===== src/rtl/bram_reader_pkg.sv =====
// Shared types and defaults for the BRAM read client: state encoding and
// the read-credit rule used to keep the output FIFO from overflowing.
package bram_reader_pkg;

    localparam int ADDR_BITS_DEF  = 11;
    localparam int DATA_BITS_DEF  = 8;
    localparam int FIFO_DEPTH_DEF = 4;

    typedef enum logic [1:0] {
        ST_IDLE  = 2'd0,
        ST_RUN   = 2'd1,
        ST_DRAIN = 2'd2,
        ST_DONE  = 2'd3
    } state_t;

    // A read may issue only if every byte already owed to the FIFO, plus this
    // one, still fits once this cycle's pop has been accounted for.
    function automatic logic credit_ok(input int unsigned occ,
                                       input int unsigned in_flight,
                                       input logic        pop,
                                       input int unsigned depth);
        return (occ + in_flight) < (depth + 32'(pop));
    endfunction

endpackage


===== src/rtl/bram_reader_fifo.sv =====
// Small synchronous FIFO used as the output skid buffer of bram_reader.
module bram_reader_fifo #(
    parameter int DEPTH = 4,
    parameter int WIDTH = 8
) (
    input  logic                         clk,
    input  logic                         rst,
    input  logic                         push,
    input  logic [WIDTH-1:0]             din,
    input  logic                         pop,
    output logic [WIDTH-1:0]             dout,
    output logic                         full,
    output logic                         empty,
    output logic [$clog2(DEPTH+1)-1:0]   count
);

    localparam int PW = (DEPTH > 1) ? $clog2(DEPTH) : 1;
    localparam int CW = $clog2(DEPTH + 1);

    logic [WIDTH-1:0] mem_q [DEPTH];
    logic [WIDTH-1:0] mem_d [DEPTH];
    logic [PW-1:0]    rd_ptr_q, rd_ptr_d;
    logic [PW-1:0]    wr_ptr_q, wr_ptr_d;
    logic [CW-1:0]    count_q, count_d;
    logic             push_eff_s, pop_eff_s;

    assign full  = (count_q == CW'(DEPTH));
    assign empty = (count_q == CW'(0));
    assign count = count_q;
    assign dout  = empty ? {WIDTH{1'b0}} : mem_q[rd_ptr_q];

    // Next-state for storage, pointers and occupancy; a push on a full FIFO
    // is accepted only when the same cycle frees a slot.
    always_comb begin
        pop_eff_s  = pop && !empty;
        push_eff_s = push && (!full || pop_eff_s);
        mem_d      = mem_q;
        rd_ptr_d   = rd_ptr_q;
        wr_ptr_d   = wr_ptr_q;
        if (push_eff_s) begin
            mem_d[wr_ptr_q] = din;
            wr_ptr_d = (wr_ptr_q == PW'(DEPTH - 1)) ? PW'(0) : wr_ptr_q + PW'(1);
        end else begin
            wr_ptr_d = wr_ptr_q;
        end
        if (pop_eff_s) begin
            rd_ptr_d = (rd_ptr_q == PW'(DEPTH - 1)) ? PW'(0) : rd_ptr_q + PW'(1);
        end else begin
            rd_ptr_d = rd_ptr_q;
        end
        case ({push_eff_s, pop_eff_s})
            2'b10:   count_d = count_q + CW'(1);
            2'b01:   count_d = count_q - CW'(1);
            default: count_d = count_q;
        endcase
    end

    // FIFO state registers.
    always_ff @(posedge clk or posedge rst) begin
        if (rst) begin
            for (int i = 0; i < DEPTH; i++) begin
                mem_q[i] <= {WIDTH{1'b0}};
            end
            rd_ptr_q <= PW'(0);
            wr_ptr_q <= PW'(0);
            count_q  <= CW'(0);
        end else begin
            mem_q    <= mem_d;
            rd_ptr_q <= rd_ptr_d;
            wr_ptr_q <= wr_ptr_d;
            count_q  <= count_d;
        end
    end

endmodule


===== src/rtl/bram_reader.sv =====
// Walks a contiguous BRAM address range on command and streams the bytes
// out through a small FIFO, absorbing the one-cycle BRAM read latency.
module bram_reader
    import bram_reader_pkg::*;
#(
    parameter int ADDR_BITS  = ADDR_BITS_DEF,
    parameter int DATA_BITS  = DATA_BITS_DEF,
    parameter int FIFO_DEPTH = FIFO_DEPTH_DEF
) (
    input  logic                 clk,
    input  logic                 rst,
    input  logic                 start,
    input  logic [ADDR_BITS-1:0] base_addr,
    input  logic [ADDR_BITS:0]   length,
    output logic                 busy,
    output logic                 done,
    output logic [ADDR_BITS-1:0] rdaddress,
    output logic                 oen,
    input  logic [DATA_BITS-1:0] bram_data,
    output logic [DATA_BITS-1:0] out_data,
    output logic                 out_valid,
    input  logic                 out_ready
);

    localparam int FCW = $clog2(FIFO_DEPTH + 1);

    state_t               state_q, state_d;
    logic [ADDR_BITS-1:0] addr_q, addr_d;
    logic [ADDR_BITS:0]   issue_left_q, issue_left_d;
    logic [ADDR_BITS:0]   xfer_left_q, xfer_left_d;
    logic                 oen_q, oen_d;
    logic [ADDR_BITS-1:0] rdaddr_q, rdaddr_d;
    logic                 push_q, push_d;

    logic                 busy_s, done_s;
    logic                 go_s, pop_s, issue_s;
    logic [ADDR_BITS-1:0] cur_addr_s;
    logic [ADDR_BITS:0]   cur_left_s;
    logic [FCW-1:0]       fifo_count_s;
    logic                 fifo_full_s, fifo_empty_s;

    assign busy      = busy_s;
    assign done      = done_s;
    assign oen       = oen_q;
    assign rdaddress = rdaddr_q;
    assign out_valid = !fifo_empty_s;

    // State register.
    always_ff @(posedge clk or posedge rst) begin
        if (rst) begin
            state_q <= ST_IDLE;
        end else begin
            state_q <= state_d;
        end
    end

    // Next-state logic.
    always_comb begin
        case (state_q)
            ST_IDLE: begin
                if (start) begin
                    state_d = (length == {(ADDR_BITS+1){1'b0}}) ? ST_DONE : ST_RUN;
                end else begin
                    state_d = ST_IDLE;
                end
            end
            ST_RUN: begin
                if (issue_left_q == {(ADDR_BITS+1){1'b0}}) begin
                    state_d = ST_DRAIN;
                end else begin
                    state_d = ST_RUN;
                end
            end
            ST_DRAIN: begin
                if (pop_s && (xfer_left_q == (ADDR_BITS+1)'(1))) begin
                    state_d = ST_DONE;
                end else begin
                    state_d = ST_DRAIN;
                end
            end
            ST_DONE: state_d = ST_IDLE;
            default: state_d = ST_IDLE;
        endcase
    end

    // State-decoded outputs.
    always_comb begin
        case (state_q)
            ST_RUN, ST_DRAIN: begin busy_s = 1'b1; done_s = 1'b0; end
            ST_DONE:          begin busy_s = 1'b0; done_s = 1'b1; end
            default:          begin busy_s = 1'b0; done_s = 1'b0; end
        endcase
    end

    // Address walk, read credit and byte accounting. The first read issues in
    // the same cycle start is sampled, straight from base_addr/length.
    always_comb begin
        go_s       = (state_q == ST_IDLE) && start;
        pop_s      = !fifo_empty_s && out_ready;
        cur_addr_s = go_s ? base_addr : addr_q;
        cur_left_s = go_s ? length : issue_left_q;
        issue_s    = (go_s || (state_q == ST_RUN))
                     && (cur_left_s != {(ADDR_BITS+1){1'b0}})
                     && credit_ok(32'(fifo_count_s), 32'(oen_q) + 32'(push_q),
                                  pop_s, FIFO_DEPTH)
                     && (!fifo_full_s || pop_s);

        push_d = oen_q;
        if (issue_s) begin
            oen_d        = 1'b1;
            rdaddr_d     = cur_addr_s;
            addr_d       = cur_addr_s + ADDR_BITS'(1);
            issue_left_d = cur_left_s - (ADDR_BITS+1)'(1);
        end else if (go_s) begin
            oen_d        = 1'b0;
            rdaddr_d     = rdaddr_q;
            addr_d       = base_addr;
            issue_left_d = length;
        end else begin
            oen_d        = 1'b0;
            rdaddr_d     = rdaddr_q;
            addr_d       = addr_q;
            issue_left_d = issue_left_q;
        end

        if (go_s) begin
            xfer_left_d = length;
        end else if (pop_s) begin
            xfer_left_d = xfer_left_q - (ADDR_BITS+1)'(1);
        end else begin
            xfer_left_d = xfer_left_q;
        end
    end

    // Datapath registers; push_q marks the cycle bram_data is valid.
    always_ff @(posedge clk or posedge rst) begin
        if (rst) begin
            addr_q       <= {ADDR_BITS{1'b0}};
            issue_left_q <= {(ADDR_BITS+1){1'b0}};
            xfer_left_q  <= {(ADDR_BITS+1){1'b0}};
            oen_q        <= 1'b0;
            rdaddr_q     <= {ADDR_BITS{1'b0}};
            push_q       <= 1'b0;
        end else begin
            addr_q       <= addr_d;
            issue_left_q <= issue_left_d;
            xfer_left_q  <= xfer_left_d;
            oen_q        <= oen_d;
            rdaddr_q     <= rdaddr_d;
            push_q       <= push_d;
        end
    end

    bram_reader_fifo #(
        .DEPTH (FIFO_DEPTH),
        .WIDTH (DATA_BITS)
    ) u_fifo (
        .clk   (clk),
        .rst   (rst),
        .push  (push_q),
        .din   (bram_data),
        .pop   (pop_s),
        .dout  (out_data),
        .full  (fifo_full_s),
        .empty (fifo_empty_s),
        .count (fifo_count_s)
    );

endmodule


===== config.mk =====
export PLATFORM = ihp-sg13g2
export DESIGN_NAME = bram_reader
export DESIGN_NICKNAME = d
export VERILOG_FILES = /design/src/rtl/bram_reader_pkg.sv /design/src/rtl/bram_reader_fifo.sv /design/src/rtl/bram_reader.sv
export SDC_FILE = /design/constraint.sdc
export NUM_CORES = 1
export LEC_CHECK = 0
export BUFFER_PORTS_ARGS = -buffer_cell sg13g2_buf_4
export CORE_ASPECT_RATIO = 1.2
export CORE_MARGIN = 17
export CORE_UTILIZATION = 50
export DETAILED_ROUTE_END_ITERATION = 6
export GPL_TIMING_DRIVEN = 1
export PLACE_DENSITY = 0.72
export SETUP_SLACK_MARGIN = 0.15
export SYNTH_ARGS = -nofsm -noshare
export SYNTH_HDL_FRONTEND = slang
export SYNTH_SLANG_ARGS = --single-unit

===== constraint.sdc =====
create_clock -name clk -period 3.1 [get_ports clk]
set_input_delay 0.62 -clock clk [delete_from_list [all_inputs] [get_ports clk]]
set_output_delay 0.62 -clock clk [all_outputs]
set_load 0.1 [all_outputs]

===== ihp-sg13g2_excerpts/config.mk =====
# Excerpt of ihp-sg13g2/config.mk
# A value set with ?= is a default, which the design's own settings replace.
export DONT_USE_CELLS += \
sg13g2_lgcp_1 \
sg13g2_sighold \
sg13g2_slgcp_1 \
sg13g2_dfrbp_2
export CORE_MARGIN ?= 17.5
export PLACE_DENSITY ?= 0.65
export MIN_ROUTING_LAYER    ?= Metal2
export MAX_ROUTING_LAYER    ?= Metal5

===== ihp-sg13g2_excerpts/tech.lef =====
# Excerpt of ihp-sg13g2/lef/sg13g2_tech.lef
LAYER Metal1
  TYPE ROUTING ;
  DIRECTION HORIZONTAL ;
  PITCH 0.42 ;
  WIDTH 0.16 ;
END Metal1
LAYER Metal2
  TYPE ROUTING ;
  DIRECTION VERTICAL ;
  PITCH 0.48 ;
  WIDTH 0.20 ;
END Metal2
LAYER Metal3
  TYPE ROUTING ;
  DIRECTION HORIZONTAL ;
  PITCH 0.42 ;
  WIDTH 0.20 ;
END Metal3
LAYER Metal4
  TYPE ROUTING ;
  DIRECTION VERTICAL ;
  PITCH 0.48 ;
  WIDTH 0.20 ;
END Metal4
LAYER Metal5
  TYPE ROUTING ;
  DIRECTION HORIZONTAL ;
  PITCH 0.42 ;
  WIDTH 0.20 ;
END Metal5
# Excerpt of ihp-sg13g2/lef/sg13g2_stdcell.lef
SITE CoreSite
  CLASS CORE ;
  SIZE 0.48 BY 3.78 ;
END CoreSite

===== ihp-sg13g2_excerpts/setRC.tcl =====
# Excerpt of ihp-sg13g2/setRC.tcl
# Resistance in kohm and capacitance in pF, per um of wire. Final timing uses extracted values instead.
set_layer_rc -layer Metal2 -resistance 2.53519E-03 -capacitance 1.69121E-04
set_layer_rc -layer Metal3 -resistance 1.54329E-03 -capacitance 1.82832E-04
set_layer_rc -layer Metal4 -resistance 6.31424E-04 -capacitance 1.66454E-04
set_layer_rc -layer Metal5 -resistance 6.84051E-04 -capacitance 8.57431E-05
set_wire_rc -signal -resistance 2.07259E-03 -capacitance 1.73072E-04
set_wire_rc -clock -resistance 2.48603E-03 -capacitance 1.44812E-04

===== ihp-sg13g2_excerpts/cells.lib =====
/* Parts of the Liberty data used for synthesis and timing (excerpt, values as in the source). It
   holds, for a selection of cell families, the type with the most total area after synthesis. Some
   cells of the worst setup path after layout are included. Some of that path's arcs have their
   delay table, in full. Further tables are examples, with their first few index points only. Other
   cells, attributes and tables are omitted. */
/* ihp-sg13g2/lib/sg13g2_stdcell_typ_1p20V_25C.lib */
library (sg13g2_stdcell_typ_1p20V_25C) {
  delay_model : table_lookup;
  capacitive_load_unit (1,pf);
  leakage_power_unit : "1pW";
  time_unit : "1ns";
  voltage_unit : "1V";
  nom_temperature : 25;
  nom_voltage : 1.2;
  operating_conditions (sg13g2_stdcell_typ_1p20V_25C) {
    process : 1;
    temperature : 25;
    voltage : 1.2;
  }
  lu_table_template (TIMING_DELAY_7x7ds1) {
    variable_1 : input_net_transition;
    variable_2 : total_output_net_capacitance;
  }
  power_lut_template (passive_POWER_7x1ds1) {
    variable_1 : input_transition_time;
  }
  cell (sg13g2_and2_1) {
    area : 9.072;
    pin (X) {
      direction : "output";
      function : "(A*B)";
      timing () {
        related_pin : "B";
        timing_sense : positive_unate;
        timing_type : combinational;
        cell_fall (TIMING_DELAY_7x7ds1) {
          index_1 ("0.0186, 0.0966, 0.174, 0.3294, 0.6408, 1.263, 2.5074");
          index_2 ("0.001, 0.0234, 0.039, 0.0648, 0.108, 0.18, 0.3");
          values ( \
            "0.0614448, 0.117965, 0.153018, 0.210706, 0.306659, 0.466508, 0.732921", \
            "0.0973659, 0.155017, 0.190214, 0.247848, 0.344, 0.503835, 0.770086", \
            "0.120862, 0.179861, 0.215178, 0.272913, 0.36892, 0.528953, 0.795142", \
            "0.154212, 0.216689, 0.252002, 0.309939, 0.406068, 0.566132, 0.832455", \
            "0.199945, 0.269128, 0.304506, 0.362277, 0.458214, 0.618285, 0.88465", \
            "0.256306, 0.336777, 0.373573, 0.431159, 0.526749, 0.68673, 0.952606", \
            "0.325908, 0.424188, 0.463893, 0.524454, 0.62005, 0.77953, 1.04597" \
          );
        }
      }
    }
    pin (A) {
      direction : "input";
      capacitance : 0.00254256;
      rise_capacitance : 0.00254437;
      fall_capacitance : 0.00254074;
    }
    pin (B) {
      direction : "input";
      capacitance : 0.00253612;
      rise_capacitance : 0.0025895;
      fall_capacitance : 0.00248274;
    }
  }
  cell (sg13g2_dfrbpq_1) {
    area : 48.9888;
    cell_leakage_power : 510.516;
    pin (Q) {
      direction : "output";
      function : "IQ";
      timing () {
        related_pin : "CLK";
        timing_sense : non_unate;
        timing_type : rising_edge;
        cell_rise (TIMING_DELAY_7x7ds1) {
          index_1 ("0.0186, 0.0966, 0.174, 0.3294, 0.6408, 1.263, 2.5074");
          index_2 ("0.001, 0.0234, 0.039, 0.0648, 0.108, 0.18, 0.3");
          values ( \
            "0.156312, 0.221556, 0.264872, 0.336742, 0.456284, 0.655461, 0.98727", \
            "0.193883, 0.259702, 0.303134, 0.374646, 0.494267, 0.693571, 1.02603", \
            "0.219552, 0.28525, 0.328671, 0.400172, 0.519756, 0.718981, 1.05283", \
            "0.258003, 0.323679, 0.367198, 0.438686, 0.558207, 0.75734, 1.0894", \
            "0.313349, 0.378983, 0.422406, 0.494019, 0.613563, 0.812697, 1.14462", \
            "0.389671, 0.455303, 0.498808, 0.570266, 0.689911, 0.889149, 1.22102", \
            "0.492522, 0.55849, 0.601935, 0.673454, 0.793027, 0.992345, 1.32417" \
          );
        }
      }
    }
    pin (CLK) {
      direction : "input";
      capacitance : 0.00276968;
      rise_capacitance : 0.00296935;
      fall_capacitance : 0.00253673;
      internal_power () {
        rise_power (passive_POWER_7x1ds1) {
          index_1 ("0.0186, 0.0966, 0.174");
          values ( \
            "0.0110468, 0.0106605, 0.0106869" \
          );
        }
      }
    }
    pin (D) {
      direction : "input";
      capacitance : 0.00141962;
      rise_capacitance : 0.00140953;
      fall_capacitance : 0.00142972;
    }
    pin (RESET_B) {
      direction : "input";
      capacitance : 0.00508666;
      rise_capacitance : 0.00509659;
      fall_capacitance : 0.00507838;
    }
    ff (IQ,IQN) {
      clear : "RESET_B'";
      clocked_on : "CLK";
      next_state : "D";
    }
  }
  cell (sg13g2_mux2_1) {
    area : 18.144;
    cell_leakage_power : 246.339;
    pin (X) {
      direction : "output";
      function : "(!S*A0)+(S*A1)";
    }
    pin (A0) {
      direction : "input";
      capacitance : 0.00278055;
      rise_capacitance : 0.00282301;
      fall_capacitance : 0.00273808;
    }
    pin (A1) {
      direction : "input";
      capacitance : 0.00288461;
      rise_capacitance : 0.0029269;
      fall_capacitance : 0.00284232;
    }
    pin (S) {
      direction : "input";
      capacitance : 0.00505031;
      rise_capacitance : 0.00509659;
      fall_capacitance : 0.00500403;
    }
  }
  cell (sg13g2_nand2_1) {
    area : 7.2576;
    cell_leakage_power : 81.2456;
    pin (Y) {
      direction : "output";
      function : "!(A*B)";
    }
    pin (A) {
      direction : "input";
      capacitance : 0.00288593;
      rise_capacitance : 0.00292764;
      fall_capacitance : 0.00284422;
    }
    pin (B) {
      direction : "input";
      capacitance : 0.00297812;
      rise_capacitance : 0.00309603;
      fall_capacitance : 0.0028602;
    }
  }
  cell (sg13g2_o21ai_1) {
    area : 9.072;
    cell_leakage_power : 126.64;
    pin (Y) {
      direction : "output";
      function : "!((A1+A2)*B1)";
    }
    pin (A1) {
      direction : "input";
      capacitance : 0.00337155;
      rise_capacitance : 0.00346418;
      fall_capacitance : 0.00327892;
    }
    pin (A2) {
      direction : "input";
      capacitance : 0.0033406;
      rise_capacitance : 0.00352754;
      fall_capacitance : 0.00315366;
    }
    pin (B1) {
      direction : "input";
      capacitance : 0.00320963;
      rise_capacitance : 0.00329962;
      fall_capacitance : 0.00311964;
    }
  }
  cell (sg13g2_xnor2_1) {
    area : 14.5152;
    cell_leakage_power : 194.767;
    pin (Y) {
      direction : "output";
      function : "!(A^B)";
    }
    pin (A) {
      direction : "input";
      capacitance : 0.00562179;
      rise_capacitance : 0.00565498;
      fall_capacitance : 0.0055886;
    }
    pin (B) {
      direction : "input";
      capacitance : 0.00508831;
      rise_capacitance : 0.00510961;
      fall_capacitance : 0.00506701;
    }
  }
}

After elaboration in Yosys (flattened, before gate mapping)
Index checks and enable logic that the tools add are counted.
{"block": "word_totals", "register_bits": 89, "inputBits": 35, "out_inout_bits": 23, "word_cells": 85}
{"block": "op_classes", "add_sub_neg": 10, "order_cmp": 4, "n_eq_ne": 9, "mux": 24, "bitwise": 2, "reduce_logical": 22}
{"op": "12-bit two-way mux", "n": 4}
{"op": "32-bit bitwise mux", "n": 1}
{"op": "8-bit two-way mux", "n": 4}
{"op": "12-bit logical NOT", "n": 2}
{"op": "12-bit by 1-bit subtractor with 12-bit output, second input constant", "n": 2}
{"op": "11-bit two-way mux", "n": 2}
{"op": "8-bit binary-select mux with 2-bit select", "n": 1}
{"op": "8-bit demux with 2-bit select", "n": 1}
{"op": "12-bit by 1-bit == test with 1-bit output, second input constant", "n": 1}
{"op": "12-bit nonzero test", "n": 1}
{"op": "11-bit by 1-bit adder with 11-bit output, second input constant", "n": 1}
{"op": "2-bit == test, second input constant", "n": 5}
{"op": "2-bit two-way mux", "n": 5}
{"op": "1-bit logical AND", "n": 9}
{"op": "2-bit one-hot mux with 4 select lines", "n": 1}
{"op": "3-bit >= comparator, second input constant", "n": 2}
{"op": "2-bit NOT with 3-bit output", "n": 2}
{"op": "3-bit one-hot mux with 2 select lines", "n": 1}
{"op": "2-bit by 1-bit adder with 2-bit output, second input constant", "n": 2}
{"op": "3-bit by 1-bit adder with 4-bit output, first input constant", "n": 1}
{"op": "3-bit by 2-bit adder with 4-bit output", "n": 1}
{"op": "2-bit by 1-bit == test with 1-bit output, second input constant", "n": 2}
{"op": "4-bit less-than comparator", "n": 1}
{"op": "1-bit two-way mux", "n": 4}
{"op": "other kinds (11)", "n": 15}

Depth between registers and ports, before layout
{"block": "logic_depth", "depth_word": 8, "depth_mapped": 10, "ltp_nobuf": 7}

By module
A second synthesis with hierarchy kept.
{"block": "hier_totals", "hier_cells": 466, "hier_area_um2": 8856.0}
{"mod": "bram_reader", "instances": 1, "cells_per_inst": 328, "area_each_um2": 5365.1, "seq_area_each_um2": 2449.4}
{"mod": "bram_reader_fifo", "instances": 1, "cells_per_inst": 138, "area_each_um2": 3490.9, "seq_area_each_um2": 1910.6}

Worst setup path before layout
Ideal clock, no wire load.
{"block": "synth_path", "kind": "reg2out", "from": "reg u_fifo.count_q[1], in the netlist u_fifo.count[1]", "to": "out out_data[0]", "arrival_time_ps": 1224, "t_required_ps": 2480, "slack_ps": 1256, "stages_incl_launch_ff": 5, "path_buffers": 2, "cell_sequence": "dfrbpq_1 -> buf_8 -> or3_1 -> buf_1 -> and2_1"}
{"block": "synth_between", "elab_chain_len": 2}
{"item": "from (decl)", "line": "bram_reader_fifo.sv:24", "text": "logic [CW-1:0] count_q, count_d;"}
{"item": "from (signal assigned)", "line": "bram_reader_fifo.sv:71", "text": "count_q <= count_d;"}
{"item": "3-bit logical NOT", "line": "bram_reader_fifo.sv:28", "text": "assign empty = (count_q == CW'(0));"}
{"item": "8-bit two-way mux", "line": "bram_reader_fifo.sv:30", "text": "assign dout = empty ? {WIDTH{1'b0}} : mem_q[rd_ptr_q];"}
{"item": "to (decl)", "line": "bram_reader.sv:20", "text": "output logic [DATA_BITS-1:0] out_data,"}
Every way passes these cells.

Worst setup path after layout
{"block": "layout_path", "from": "reg u_fifo.rd_ptr_q[0]", "to": "out out_data[5]"}
{"block": "layout_between", "elab_chain_len": 5}
{"item": "from (decl)", "line": "bram_reader_fifo.sv:22", "text": "logic [PW-1:0] rd_ptr_q, rd_ptr_d;"}
{"item": "from (signal assigned)", "line": "bram_reader_fifo.sv:69", "text": "rd_ptr_q <= rd_ptr_d;"}
{"item": "2-bit NOT with 3-bit output (implied by the code)", "line": "bram_reader_fifo.sv:30"}
{"item": "8-bit binary-select mux with 2-bit select", "line": "bram_reader_fifo.sv:30"}
{"item": "8-bit two-way mux (implied by the code) (2 in a row)", "line": "bram_reader_fifo.sv:30"}
{"item": "8-bit two-way mux", "line": "bram_reader_fifo.sv:30"}
Every way passes these cells. The select of a mux whose other input is x is not followed.

Use of the excerpt's cells after synthesis
{"cell_type": "dfrbpq_1", "n": 89, "area_um2": 4360.0}
{"cell_type": "mux2_1", "n": 51, "area_um2": 925.3}
{"cell_type": "xnor2_1", "n": 27, "area_um2": 391.9}
{"cell_type": "o21ai_1", "n": 32, "area_um2": 290.3}
{"cell_type": "nand2_1", "n": 32, "area_um2": 232.2}
{"cell_type": "and2_1", "n": 12, "area_um2": 108.9}
{"cell_type": "types not in the excerpt (31)", "n": 192, "area_um2": 2273.3}
{"cell_type": "all cells", "n": 435, "area_um2": 8581.9}

Worst setup path after layout, arc by arc
Extracted parasitics: loads include the wires, and delays are computed at the effective capacitance, not at the whole load.
{"block": "layout_path_start", "kind": "reg2out", "launch_clock_arrival_ns": 0.2916}
{"cell_type": "dfrbpq_1", "pins": "CLK to Q", "edges": "rise to rise", "wire_delay_in_ns": 0.0000, "input_slew_ns": 0.0276, "fanout": 3, "output_load_pF": 0.0143, "arc_delay_ns": 0.1994}
{"cell_type": "buf_1", "pins": "A to X", "edges": "rise to rise", "wire_delay_in_ns": 0.0001, "input_slew_ns": 0.0666, "fanout": 8, "output_load_pF": 0.0869, "arc_delay_ns": 0.3116}
{"cell_type": "mux4_1", "pins": "S0 to X", "edges": "rise to fall", "wire_delay_in_ns": 0.0031, "input_slew_ns": 0.3567, "fanout": 1, "output_load_pF": 0.0049, "arc_delay_ns": 0.3156}
{"cell_type": "and2_1", "pins": "B to X", "edges": "fall to fall", "wire_delay_in_ns": 0.0000, "input_slew_ns": 0.0496, "fanout": 1, "output_load_pF": 0.0072, "arc_delay_ns": 0.0915}
{"cell_type": "buf_4", "pins": "A to X", "edges": "fall to fall", "wire_delay_in_ns": 0.0001, "input_slew_ns": 0.0346, "fanout": 1, "output_load_pF": 0.1052, "arc_delay_ns": 0.1394}
{"block": "layout_capture", "arrival_time_ns": 1.3548, "t_required_ns": 2.4800, "slack_ns": 1.1252}

==> results.md <==
- Core area: 16600 um^2
- Critical path class: reg2out
- Post-synthesis simple-gate area fraction: 15.6%
- Worst reg-to-reg setup slack: 1300 ps
- Main combinational cell family by area after synthesis: simple AND/OR/NAND/NOR gates
- Worst Hold Class: reg2reg
- Chip width: 154 um
- Worst rel slew slack: 77.8%
- Slew Viols, Final: 0
- Commonest non-fill, non-tap cells in the layout: 89 x dfrbpq_1, 58 x buf_4, 51 x mux2_1, 37 x buf_1
- Total grt overflow: 0
- First-pass GRT wire length: 22900 um
- Rows: 37
- Worst-Margin Slew: 558 ps
- DP HPWL: 11000 um
- Proportion of layout cells with a drive suffix above 1: 16.5%
- Skew-Pair Late Insertion Delay: 290 ps
- Worst R2R Start: issue_left_q[0]
- Vias: 3389
- Yosys warns: 1
- Hold Vio Cnt, Final: 0
- Cell Pwr Density: 601 nW/um^2
- Critical path peak fanout: 8
- Failing checks: max-fanout violations
- RD Place Congestion: 0.496
- Outcome: finished, violations left
- Unrepaired setup endpoints after global routing: false
- Clock Pin Slew Worst Setup and Hold Paths: 30 ps
- Clk buf depth: 2
- Root Buffer: buf_8
- Placed cell areas: 9290 um^2
- Overall Global Routing Usage: 7.45%
- Worst Setup SP: u_fifo.rd_ptr_q[0]
- IO Port Bufs: 57
- Initial DRT Pass Iterations: 4
- Setup_tns: 0 ps
- Worst Path Required: 2480 ps
- Startpoint types: flop
- Hold buffers post-CTS: 0
- N_diodes: 0
- R2r worst-path depth: 9
- Max-Cap Viols: 0
- # IOs: 58
- XOR/XNOR Fraction of Synth Area: 7.27%
- Post_cts resized: 0
- DRT Wirelength: 14200 um
- Synth Register Bits: 89
- Vias per cell: 6.44
- ANT nets after route: 0
- H-tree Lvls: 4
- Peak VDD IR: 0.00911 V
- Post-route minimum period: 1970 ps
- FMAX: 506 MHz
- Compound-cell area share of the yosys netlist: 6.09%
- Post-CTS setup buffers: 0
- # DRC: 0
- Post-synthesis mux area share: 14.8%
- Worst r2r dst: addr_q[3]
- Routed Metal4 length: 242 um
- Skew final: 4.77 ps
- Pins over their fanout limit: 1
- WL Metal2: 7970 um
- P&R area growth vs syn: 17.5%
- Synth Cell Area: 8580 um^2
- Largest net degree at the start of global routing: 17
- Worst Setup EP: out_data[5]
- Post-synthesis cell type count: 37
- Initial drt markers: 244
- Post-Syn Instances: 435
- Fin crit share: 63.7%
- Crit path capture type: output pin
- Initial core utilization: 51.5%
- TritonCTS Buffers: 17
- Syn Nets: 470
- Vias in the first global route: 3499
- Leakage: 494 nW
- Die Ht: 178 um
- CTS tree: done
- Total clock sinks: 89
- Register area share after synthesis: 50.8%
- Nets: 556
- Post-layout instance area: 10100 um^2
- Commonest non-fill, non-tap cell in the layout: dfrbpq_1
- Die area: 27300 um^2
- Avg WL per Cell: 27.0 um
- Initial antenna violation count: 0
- Well Taps: 0
- Arrival time at the worst endpoint: 1350 ps
- # setup viols final: 0
- Synth Area per Inst: 19.7 um^2
- WL Metal3: 5970 um
[how the worst min path moves through the flow]
stage,startpoint,endpoint,slack (ps),depth (start not counted)
6_report,oen,push_q,260,0
5_1_grt,oen,push_q,270,0
4_1_cts,oen,push_q,250,0
3_5_place_dp,oen,push_q,250,0
3_3_place_gp,oen,push_q,240,0
2_1_floorplan,u_fifo.wr_ptr_q[1],u_fifo.wr_ptr_q[1],290,1
[Yosys cell counts (all sizes together)]
master / instances / area, um^2
inv: 13 / 70.8
xnor2: 27 / 392
xor2: 16 / 232
or3: 2 / 25.4
nand2b: 10 / 102
a21oi: 13 / 123
buf: 28 / 399
and2: 12 / 109
nand4: 5 / 54.4
nand3: 15 / 136
dfrbpq: 89 / 4360
nor2b: 5 / 45.4
nor4: 6 / 87.1
or2: 4 / 38.1
nor2: 26 / 196
and4: 3 / 43.5
mux4: 8 / 305
and3: 3 / 38.1
a22oi: 5 / 54.2
a221oi: 2 / 29.0
nor3: 20 / 181
nand2: 34 / 254
o21ai: 32 / 290
nand3b: 2 / 25.4
a21o: 2 / 25.4
mux2: 53 / 965
[cells by family (layout without fill, tap and decap cells)]
group | count (synthesis) | count (layout)
buffers and inverters | 41 | 132
DFF | 89 | 89
AOI/OAI and AO/OA | 54 | 54
and+or+nand+nor | 147 | 147
xor gates and xnor gates | 43 | 43
muxes | 61 | 61
[where the power goes]
part	total (W)	internal [W]	switching [W]
Sequential	0.00262	0.00236	0.000258
Clock	0.00113	0.000778	0.000350
Combinational	0.00231	0.000968	0.00134
[state kept, by name (all words and copies together), names as in the netlist]
| signal | count |
|---|---|
| u_fifo.mem_q | 32 |
| push_q | 1 |
| rdaddress | 11 |
| addr_q | 11 |
| state_q | 2 |
| oen | 1 |
| xfer_left_q | 12 |
| u_fifo.rd_ptr_q | 2 |
| u_fifo.count | 3 |
| u_fifo.wr_ptr_q | 2 |
| issue_left_q | 12 |
[cell type report]
cell class              count  area [um^2]
clock buffers              17          749
clock inverters             7         38.1
fillers                   796         6570
inverters                  13         70.8
multi-input cells         305         3750
flip-flops and latches     89         4360
repair buffers             95         1110
[layer usage]
| metal | GRT usage [%] | part of all wire [%] |
|---|---|---|
| Metal5 | 0 | 0 |
| Metal4 | 0 | 1.7 |
| Metal3 | 10.9 | 42 |
| Metal2 | 20.0 | 56 |
[per-stage QoR]
stage | std cells | util [%] | power, W | hold WS [ps] | setup slack (ps)
2_1_floorplan | 435 | - | 0.00450 | 292 | 734
3_3_place_gp | 502 | 55.8 | 0.00490 | 244 | 949
3_5_place_dp | 502 | 55.8 | 0.00495 | 251 | 843
4_1_cts | 526 | 60.5 | 0.00610 | 247 | 1110
5_1_grt | 526 | 60.5 | 0.00634 | 272 | 1000
6_report | 526 | 60.5 | 0.00606 | 261 | 1130
[critical path: stages, from the launching register on]
cell      delay (ps)
dfrbpq_1         200
buf_1            310
mux4_1           320
and2_1            90
buf_4            140
Power figures use the tool's default switching activity.
